<file path="src/rtl/serial_add_ctrl_pkg.sv">
// Shared types and constants for the nibble-serial wide adder controller.
package serial_add_ctrl_pkg;

    localparam int NIBBLE_W        = 4;
    localparam int NIBBLES_DEFAULT = 4;

    typedef enum logic [1:0] {
        ST_IDLE = 2'b00,
        ST_RUN  = 2'b01,
        ST_DONE = 2'b10
    } state_t;

    // Nibble counter width; never narrower than one bit.
    function automatic int cnt_width(input int nibbles);
        return (nibbles > 1) ? $clog2(nibbles) : 1;
    endfunction

endpackage

</file>
<file path="src/rtl/adder_4bit.sv">
// Shared 4-bit ripple-carry slice; c[i] is the carry out of bit i.
module adder_4bit (
    input  logic [3:0] a,
    input  logic [3:0] b,
    input  logic       cin,
    output logic [3:0] s,
    output logic [3:0] c
);

    always_comb begin : ripple
        logic carry;
        // NOTE: every output of a combinational block gets a value before any
        // branch or loop, so no path can leave it unassigned and infer a latch.
        s     = '0;
        c     = '0;
        carry = cin;
        for (int i = 0; i < 4; i++) begin
            s[i]  = a[i] ^ b[i] ^ carry;
            carry = (a[i] & b[i]) | (carry & (a[i] ^ b[i]));
            c[i]  = carry;
        end
    end

endmodule

</file>
<file path="src/rtl/serial_add_ctrl.sv">
// Sequences one adder_4bit slice over NIBBLES nibbles to form a wide sum,
// carry-out and signed overflow behind a start/busy/done handshake.
module serial_add_ctrl
    import serial_add_ctrl_pkg::*;
#(
    parameter int NIBBLES = NIBBLES_DEFAULT
) (
    input  logic                          clk,
    input  logic                          rst,
    input  logic                          start,
    input  logic [NIBBLE_W*NIBBLES-1:0]   a,
    input  logic [NIBBLE_W*NIBBLES-1:0]   b,
    input  logic                          cin,
    output logic                          busy,
    output logic                          done,
    output logic [NIBBLE_W*NIBBLES-1:0]   sum,
    output logic                          cout,
    output logic                          ovf
);

    localparam int W     = NIBBLE_W * NIBBLES;
    localparam int CNT_W = cnt_width(NIBBLES);
    localparam logic [CNT_W-1:0] LAST_CNT = CNT_W'(NIBBLES - 1);

    state_t           state_q, state_d;
    logic [W-1:0]     a_q, a_d;
    logic [W-1:0]     b_q, b_d;
    logic [W-1:0]     acc_q, acc_d;
    logic [W-1:0]     sum_q, sum_d;
    logic             carry_q, carry_d;
    logic [CNT_W-1:0] cnt_q, cnt_d;
    logic             cout_q, cout_d;
    logic             ovf_q, ovf_d;

    logic [NIBBLE_W-1:0] slice_s;
    logic [NIBBLE_W-1:0] slice_c;
    logic [W-1:0]        acc_shift;
    logic                load;
    logic                unused_low_carries;

    adder_4bit u_slice (
        .a   (a_q[NIBBLE_W-1:0]),
        .b   (b_q[NIBBLE_W-1:0]),
        .cin (carry_q),
        .s   (slice_s),
        .c   (slice_c)
    );

    // Only the top two slice carries matter for cout/ovf.
    assign unused_low_carries = ^slice_c[1:0];

    // Newest slice sum enters at the top, so nibble 0 lands at [3:0] last.
    assign acc_shift = {slice_s, acc_q[W-1:NIBBLE_W]};

    always_comb begin
        state_d = state_q;
        a_d     = a_q;
        b_d     = b_q;
        acc_d   = acc_q;
        carry_d = carry_q;
        cnt_d   = cnt_q;
        sum_d   = sum_q;
        cout_d  = cout_q;
        ovf_d   = ovf_q;
        load    = 1'b0;

        case (state_q)
            ST_IDLE: begin
                if (start) begin
                    load    = 1'b1;
                    state_d = ST_RUN;
                end
            end
            ST_RUN: begin
                a_d     = a_q >> NIBBLE_W;
                b_d     = b_q >> NIBBLE_W;
                acc_d   = acc_shift;
                carry_d = slice_c[3];
                cnt_d   = cnt_q + CNT_W'(1);
                if (cnt_q == LAST_CNT) begin
                    state_d = ST_DONE;
                    sum_d   = acc_shift;
                    cout_d  = slice_c[3];
                    ovf_d   = slice_c[3] ^ slice_c[2];
                end
            end
            ST_DONE: begin
                if (start) begin
                    load    = 1'b1;
                    state_d = ST_RUN;
                end else begin
                    state_d = ST_IDLE;
                end
            end
            default: state_d = ST_IDLE;
        endcase

        if (load) begin
            a_d     = a;
            b_d     = b;
            carry_d = cin;
            cnt_d   = '0;
            acc_d   = '0;
        end
    end

    // NOTE: state registers use non-blocking assignments so every flop samples
    // its pre-edge value regardless of statement order.
    always_ff @(posedge clk or posedge rst) begin
        if (rst) begin
            state_q <= ST_IDLE;
            a_q     <= '0;
            b_q     <= '0;
            acc_q   <= '0;
            carry_q <= 1'b0;
            cnt_q   <= '0;
            sum_q   <= '0;
            cout_q  <= 1'b0;
            ovf_q   <= 1'b0;
        end else begin
            state_q <= state_d;
            a_q     <= a_d;
            b_q     <= b_d;
            acc_q   <= acc_d;
            carry_q <= carry_d;
            cnt_q   <= cnt_d;
            sum_q   <= sum_d;
            cout_q  <= cout_d;
            ovf_q   <= ovf_d;
        end
    end

    assign busy = (state_q == ST_RUN);
    assign done = (state_q == ST_DONE);
    assign sum  = sum_q;
    assign cout = cout_q;
    assign ovf  = ovf_q;

endmodule

</file>
<file path="config.mk">
export PLATFORM = asap7
export DESIGN_NAME = serial_add_ctrl
export DESIGN_NICKNAME = d
export VERILOG_FILES = /design/src/rtl/serial_add_ctrl_pkg.sv /design/src/rtl/adder_4bit.sv /design/src/rtl/serial_add_ctrl.sv
export SDC_FILE = /design/constraint.sdc
export NUM_CORES = 1
export LEC_CHECK = 0
export ABC_AREA = 1
export BUFFER_PORTS_ARGS = -buffer_cell BUFx2_ASAP7_75t_R
export CAP_MARGIN = 20
export CORE_AREA = 1 1 14.1 15.6
export CORNER = BC
export DETAILED_ROUTE_END_ITERATION = 8
export DIE_AREA = 0 0 15.1 16.6
export PLACE_DENSITY_LB_ADDON = 0.15
export SLEW_MARGIN = 10
export SYNTH_ARGS = -nofsm -noshare
export SYNTH_HDL_FRONTEND = slang
export SYNTH_SLANG_ARGS = --single-unit
export TNS_END_PERCENT = 10
</file>
<file path="constraint.sdc">
# times in ps, capacitances in fF
create_clock -name clk -period 320 [get_ports clk]
set_clock_uncertainty 5 [all_clocks]
set_input_delay 48 -clock clk [delete_from_list [all_inputs] [get_ports clk]]
set_output_delay 48 -clock clk [all_outputs]
set_load 1 [all_outputs]
</file>
==> impl_metrics.csv, run 1 <==
group,metric,value,unit
sta,fin_tns_setup,0,ps
finish,layout.area.seq,25.4,sq um
cts,cts.sinks,67,
power,leakagePower,28.7,nW
placed_design,numPortBuffers,55,
sta,period_minus_slack,258,ps
global_routing,grt_pass1_wl,1690,microns
yosys,synth-seq-area-share,0.458,
sta,fmax,3870,MHz
worst_setup_path,max_stage_delay,58,ps
worst_hold_path,hold_path.class,"primary input to flop",
sta,fin_crit_sh,0.807,
route,wl_per_cell,1.73,microns
route,drtIter0Drc,99,
worst_setup_path,rrSetupSlack,62,ps
power,ir_drop,5.07,mV
cts,holdBufCountCts,0,
yosys,yosysWarnings,1,
yosys,synth-xor-area-share,0.00289,
yosys,synthSimpleGateAreaFrac,0.319,
finish,area_growth_syn_to_layout,18.5,%
worst_setup_path,cp.required,348,ps
worst_setup_path,startpoint_type,"flop",
worst_setup_path,reg2reg_from,"b_q[0]",
finish,final_cells,592,
finish,fill_cells,945,
worst_setup_path,crit_chain,"INVx1 -> FAx1 -> INVx1 -> FAx1 -> INVx1 -> FAx1 -> INVx1 -> FAx1 -> OR2x2 -> OAI21x1",
global_routing,grt_pass1_vias,3391,
worst_hold_path,hold_path_end,"a_q[15]",
worst_setup_path,path_max_fanout,3,
route,drc,0,
route,route.m3.wl,502,microns
cts,cts_setup_buffers,0,
sta,worstMarginPinSlew,146,ps
floorplanning,die_h,16.6,microns
sta,layout_setup_ws,61.6,ps
cts,cts_tree,"built",
route,wl_m4,69,microns
cts,cts_buffers,9,
cts,insertion_delay,46,ps
worst_setup_path,crit_arrival,286,ps
yosys,synth_comb_area_leader,"simple AND/OR/NAND/NOR gates",
yosys,yosys.cell_types.count,21,
finish,multi_input_area,25.5,sq um
global_routing,gr-total-overflow,0,
yosys,synthCells,367,
sta,maxSlewHeadroom,0.543,
yosys,synthAdderAreaFrac,0.0147,
worst_setup_path,worstSetupPathType,"flop to flop",
floorplanning,ios,56,
sta,slew_viol_final,0,
route,num_vias,3317,
worst_setup_path,rr_worst_depth,10,
worst_setup_path,cp_top_family,"adder cells",
global_routing,grt_max_degree,52,
run,max_cap_violations,0,
route,route.detailed.vias_per_inst,5.60,
route,dr.pass1.iters,3,
cts,clockBufferDepth,2,
floorplanning,die_area,251,sq um
route,wl,1030,microns
floorplanning,num_rows,53,
finish,antenna_cells,0,
global_routing,track_usage,0.0533,
floorplanning,start_util,0.297,
route,wl_m2,418,microns
cts,htree_levels,3,
yosys,synth_seq_cells,67,
cts,post_cts_resized,0,
cts,root_buffer,"BUFx4",
worst_hold_path,whs_path_depth,3,
yosys,synth_compound_gate_area_share,0.124,
worst_setup_path,path_buf_inv,4,
placed_design,gp_congestion,0.514,
finish,drive_above_1_share,0.204,
finish,final_nets,522,
placed_design,place_hpwl,688,microns
worst_setup_path,cp_slowest_cell,"FAx1",
worst_setup_path,endpoint_kind,"flop",
yosys,avgSynthCellArea,0.151,sq um
sta,setup_viol,0,
placed_design,dpl.cell_count,577,
cts,cts.clk_slew.worst_paths,17,ps
sta,finalHoldViolCount,0,
status,outcome,"completed",
placed_design,place_ws,65.0,ps
worst_hold_path,hold_start,"a[15]",
floorplanning,die_width,15.1,microns
power,total_power,1.73,mW
route,ant_nets,0,
sta,hold_slack,7.69,ps
worst_setup_path,r2r-end,"acc_q[15]",
floorplanning,core,187,sq um
power,power_density,26300,nW/um^2
sta,rsz0062_at_grt,"false",
yosys,synth.cell_area,55.5,sq um
worst max-delay path by stage:
stage                start        end  slack (ps)  cells past startpoint
finish              b_q[0]  acc_q[15]          62                     10
global route        b_q[0]  acc_q[15]          47                     10
CTS                 b_q[0]  acc_q[15]          60                     10
detailed placement  b_q[0]  acc_q[15]          65                     10
global placement    b_q[0]  acc_q[15]          68                     10
floorplan           b_q[0]  acc_q[15]          76                     10
placed cells by master (no fill, tap or decap):
master / instances
DFFASRHQNx1: 67
TIEHIx1: 67
OAI21x1: 57
BUFx2: 56
INVx1: 49
NAND2x1: 37
NOR2x1: 28
NAND3x1: 26
NOR3x1: 25
AND3x1: 25
OR2x2: 12
BUFx4: 9
INVx3: 5
BUFx3: 5
NAND2x2: 4
FAx1: 4
INVx2: 3
BUFx6f: 2
AO21x1: 1
XNOR2x2: 1
AOI22x1: 1
BUFx12: 1
INVx4: 1
cell families (layout without fill, tap and decap cells):
kind of cell               count (synthesis)  after routing
AOI/OAI and AO/OA                         59             59
xor gates and xnor gates                   1              1
adders and majority gates                  4              4
buffers and inverters                     78            131
DFF                                       67             67
other                                      1             67
and+or+nand+nor                          157            157
worst register-to-register path: cells and delay by family, from the launching register on:
family                     cells  stage delay [ps]
and+or+nand+nor                1               24
adders and majority gates      4              117
DFF                            1               40
buffers and inverters          4               52
AOI/OAI and AO/OA              1                6
where the power goes:
part | leakage [nW] | switching (mW) | internal [mW] | total [mW]
sequential | 7.42 | 0.0983 | 0.486 | 0.584
combinational | 20.1 | 0.592 | 0.332 | 0.924
clock | 1.17 | 0.120 | 0.0987 | 0.218
registers in the layout (all words and copies together) (netlist names):
signal	flops
ovf	1
a_q	16
carry_q	1
sum	16
state_q	2
b_q	16
cnt_q	2
cout	1
acc_q	12
cell usage after synthesis:
cell         instances  share of area
DFFASRHQNx1         67           0.46
OAI21x1             57           0.12
INVx1               50          0.039
NAND2x1             37          0.058
NOR2x1              28          0.044
NAND3x1             26          0.075
AND3x1              25          0.039
NOR3x1              25          0.072
BUFx2               15          0.020
OR2x2               12          0.019
BUFx3                6         0.0095
FAx1                 4          0.015
NAND2x2              4          0.011
BUFx6f               2         0.0053
INVx2                2         0.0021
INVx3                2         0.0026
AO21x1               1         0.0016
AOI22x1              1         0.0026
BUFx4f               1         0.0021
TIEHIx1              1        0.00079
XNOR2x2              1         0.0029
cell type report:
class | count | share of cell area
clock buffers | 11 | 0.0186
clock inverters | 4 | 0.00466
inverters | 54 | 0.0375
multi-input cells | 221 | 0.389
flip-flops and latches | 67 | 0.387
well taps | 106 | 0.0470
tie cells | 67 | 0.0446
repair buffers | 62 | 0.0721
through the flow:
stage	util	cell area, sq um
2_1_floorplan	-	58.3
3_3_place_gp	0.343	64.2
3_5_place_dp	0.343	64.2
4_1_cts	0.351	65.7
5_1_grt	0.351	65.7
6_report	0.351	65.7
layer usage:
metal	global-route usage	vias up	part of all wire
M7	0	-	0
M4	0.0204	32	0.067
M5	0.0206	0	0.035
M6	0	0	0
M1	-	1316	-
M2	0.117	1851	0.41
M3	0.104	118	0.49
Note: power is estimated with default switching activity, not from simulation.
==> inputs of run 2 (changes only) <==
Settings changed: ABC_AREA 1 to 0, CORE_AREA 1 1 14.1 15.6 to 1 1 12.9 14.3, DIE_AREA 0 0 15.1 16.6 to 0 0 13.9 15.3.
Clock period 320 ps to 270 ps, I/O delays scaled along.
==> run 2 against run 1 <==
Compared with the run above: sequential share of layout area up 6.8 points; synthesized cell count decreased by 25%; area after synthesis decreased by 17%; global-route usage grew 0.38 points; clock power is 42% higher; register-to-register slack worse by 38 ps; utilization rose by 1.4 points; worst setup slack worse by 38 ps; via count is 7.1% lower; final area decreased by 15%; non-clock buffer count increased by 2; critical path type unchanged; largest power group unchanged.
==> impl_metrics.csv, run 2 <==
group,metric,value,unit
yosys,synth_most_common_cell,"DFFASRHQNx1",
worst_setup_path,crit_arrival,274,ps
route,num_vias,3080,
cts,htree_levels,3,
worst_setup_path,path_max_fanout,3,
floorplanning,die_width,13.9,microns
worst_setup_path,crit_chain,"INVx1 -> FAx1 -> INVx1 -> FAx1 -> INVx1 -> FAx1 -> INVx1 -> FAx1 -> XNOR2x2 -> AND4x1 -> AOI21x1",
yosys,synth_top_flop_cell,"DFFASRHQNx1",
yosys,synth_comb_area_leader,"compound AO/OA/AOI/OAI gates",
sta,fin_tns_setup,0,ps
yosys,async_flop_share,1.00,
yosys,synth_area_leader_cell,"DFFASRHQNx1",
sta,setup_viol,0,
cts,root_buffer,"BUFx4",
route,ant_nets,0,
placed_design,gp_congestion,0.527,
finish,fill_cells,789,
sta,rsz0062_at_grt,"false",
yosys,yosys.cell_types.count,27,
placed_design,dpl-instance-area,53.9,sq um
global_routing,track_usage,0.0571,
worst_setup_path,worstSetupPathType,"flop to flop",
sta,worstMarginPinSlew,99.4,ps
yosys,synth-xor-area-share,0.00350,
yosys,synth_common_cells,"DFFASRHQNx1 (67), INVx1 (61), AND3x1 (26)",
power,leakagePower,21.9,nW
cts,cts_buffers,9,
floorplanning,ios,56,
sta,slew_viol_final,0,
route,wl_m2,394,microns
worst_setup_path,cp_top_family,"adder cells",
route,drc,0,
cts,post_cts_resized,0,
finish,fin_area,55.9,sq um
cts,insertion_delay,46,ps
yosys,synthAdderAreaFrac,0.0178,
yosys,yosysWarnings,1,
yosys,synth_seq_cells,67,
finish,area_growth_syn_to_layout,22.0,%
finish,layout.area.seq,25.4,sq um
sta,maxSlewHeadroom,0.689,
yosys,synthCells,276,
yosys,synth_top_cell_area_share,0.554,
run,max_cap_violations,0,
worst_setup_path,endpoint_kind,"flop",
placed_design,numPortBuffers,55,
cts,cts.sinks,67,
floorplanning,die_h,15.3,microns
floorplanning,start_util,0.299,
route,route.m3.wl,446,microns
cts,cts.clk_slew.worst_paths,16,ps
sta,fin_crit_sh,0.912,
yosys,synth_area_leaders,"DFFASRHQNx1 (55%), AO221x2 (8.7%), INVx1 (5.8%), AND3x1 (5.0%), AOI21x1 (4.6%)",
finish,multi_input_area,15.3,sq um
finish,drive_above_1_share,0.288,
placed_design,place_hpwl,658,microns
worst_setup_path,cp.required,297,ps
cts,cts_tree,"built",
global_routing,grt_pass1_wl,1530,microns
worst_hold_path,hold_path.class,"primary input to flop",
yosys,synth.cell_area,45.9,sq um
cts,cts_setup_buffers,0,
route,route.detailed.vias_per_inst,6.22,
global_routing,gr-total-overflow,0,
cts,holdBufCountCts,0,
power,power_density,34000,nW/um^2
status,outcome,"completed",
route,drtIter0Drc,69,
worst_setup_path,cp_slowest_cell,"DFFASRHQNx1",
sta,fmax,4060,MHz
sta,period_minus_slack,246,ps
power,ir_drop,4.56,mV
finish,final_nets,435,
sta,hold_slack,3.32,ps
finish,final_util,0.365,
worst_setup_path,max_stage_delay,40,ps
route,wl_per_cell,1.94,microns
cts,clockBufferDepth,2,
sta,finalHoldViolCount,0,
route,dr.pass1.iters,4,
finish,final_cell_mix,"DFFASRHQNx1 (67), TIEHIx1 (67), INVx1 (60)",
global_routing,grt_max_degree,48,
yosys,synthSimpleGateAreaFrac,0.106,
finish,antenna_cells,0,
floorplanning,core,153,sq um
yosys,avgSynthCellArea,0.166,sq um
yosys,synth-seq-area-share,0.554,
global_routing,grt_pass1_vias,2916,
floorplanning,num_rows,48,
route,wl,958,microns
worst_setup_path,startpoint_type,"flop",
route,wl_m4,65,microns
yosys,synth_compound_gate_area_share,0.206,
floorplanning,die_area,213,sq um
worst_setup_path,path_buf_inv,4,
run 2: kinds of logic after synthesis:
kind of cell	after synthesis
AOI/OAI and AO/OA	68
DFF	67
and+or+nand+nor	51
other	1
xor gates and xnor gates	1
adders and majority gates	4
buffers and inverters	84
run 2: final cells by class:
class | instances | share of cell area
Sequential cell | 67 | 0.454
Multi-Input combinational cell | 124 | 0.273
Timing Repair Buffer | 64 | 0.0865
Tie cell | 67 | 0.0524
Tap cell | 96 | 0.0501
Inverter | 62 | 0.0490
Clock buffer | 15 | 0.0347
run 2: path summary, 6_finish.rpt:
| check | endpoint | from | slack (ps) | cells past startpoint |
|---|---|---|---|---|
| hold reg to reg | acc_q[5] | acc_q[5] | 34 | 1 |
| min in group asynchronous | b_q[4] | rst | 6 | 2 |
| max in group asynchronous | sum[11] | rst | 183 | 3 |
| hold / removal | a_q[12] | a[12] | 3 | 2 |
| setup / recovery | ovf | b_q[0] | 24 | 11 |
| setup reg to reg | ovf | b_q[0] | 24 | 11 |
run 2: metrics by stage:
stage	power (mW)	setup slack, ps	instances
2_1_floorplan	1.51	32.4	342
3_3_place_gp	1.60	25.7	479
3_5_place_dp	1.61	24.0	479
4_1_cts	1.92	22.1	494
5_1_grt	1.98	9.97	495
6_report	1.90	23.8	495
run 2: report_power, final:
part / switching [mW] / leakage, nW / internal [mW]
combinational: 0.476 / 12.7 / 0.393
sequential: 0.108 / 7.62 / 0.614
clock: 0.129 / 1.61 / 0.180
run 2: routing by layer:
metal	vias to the layer above	part of all wire	track usage
M1	1120	-	-
M2	1752	0.41	0.130
M3	161	0.47	0.107
M4	47	0.068	0.0186
M5	0	0.053	0.0262
M6	0	0	0
M7	-	0	0
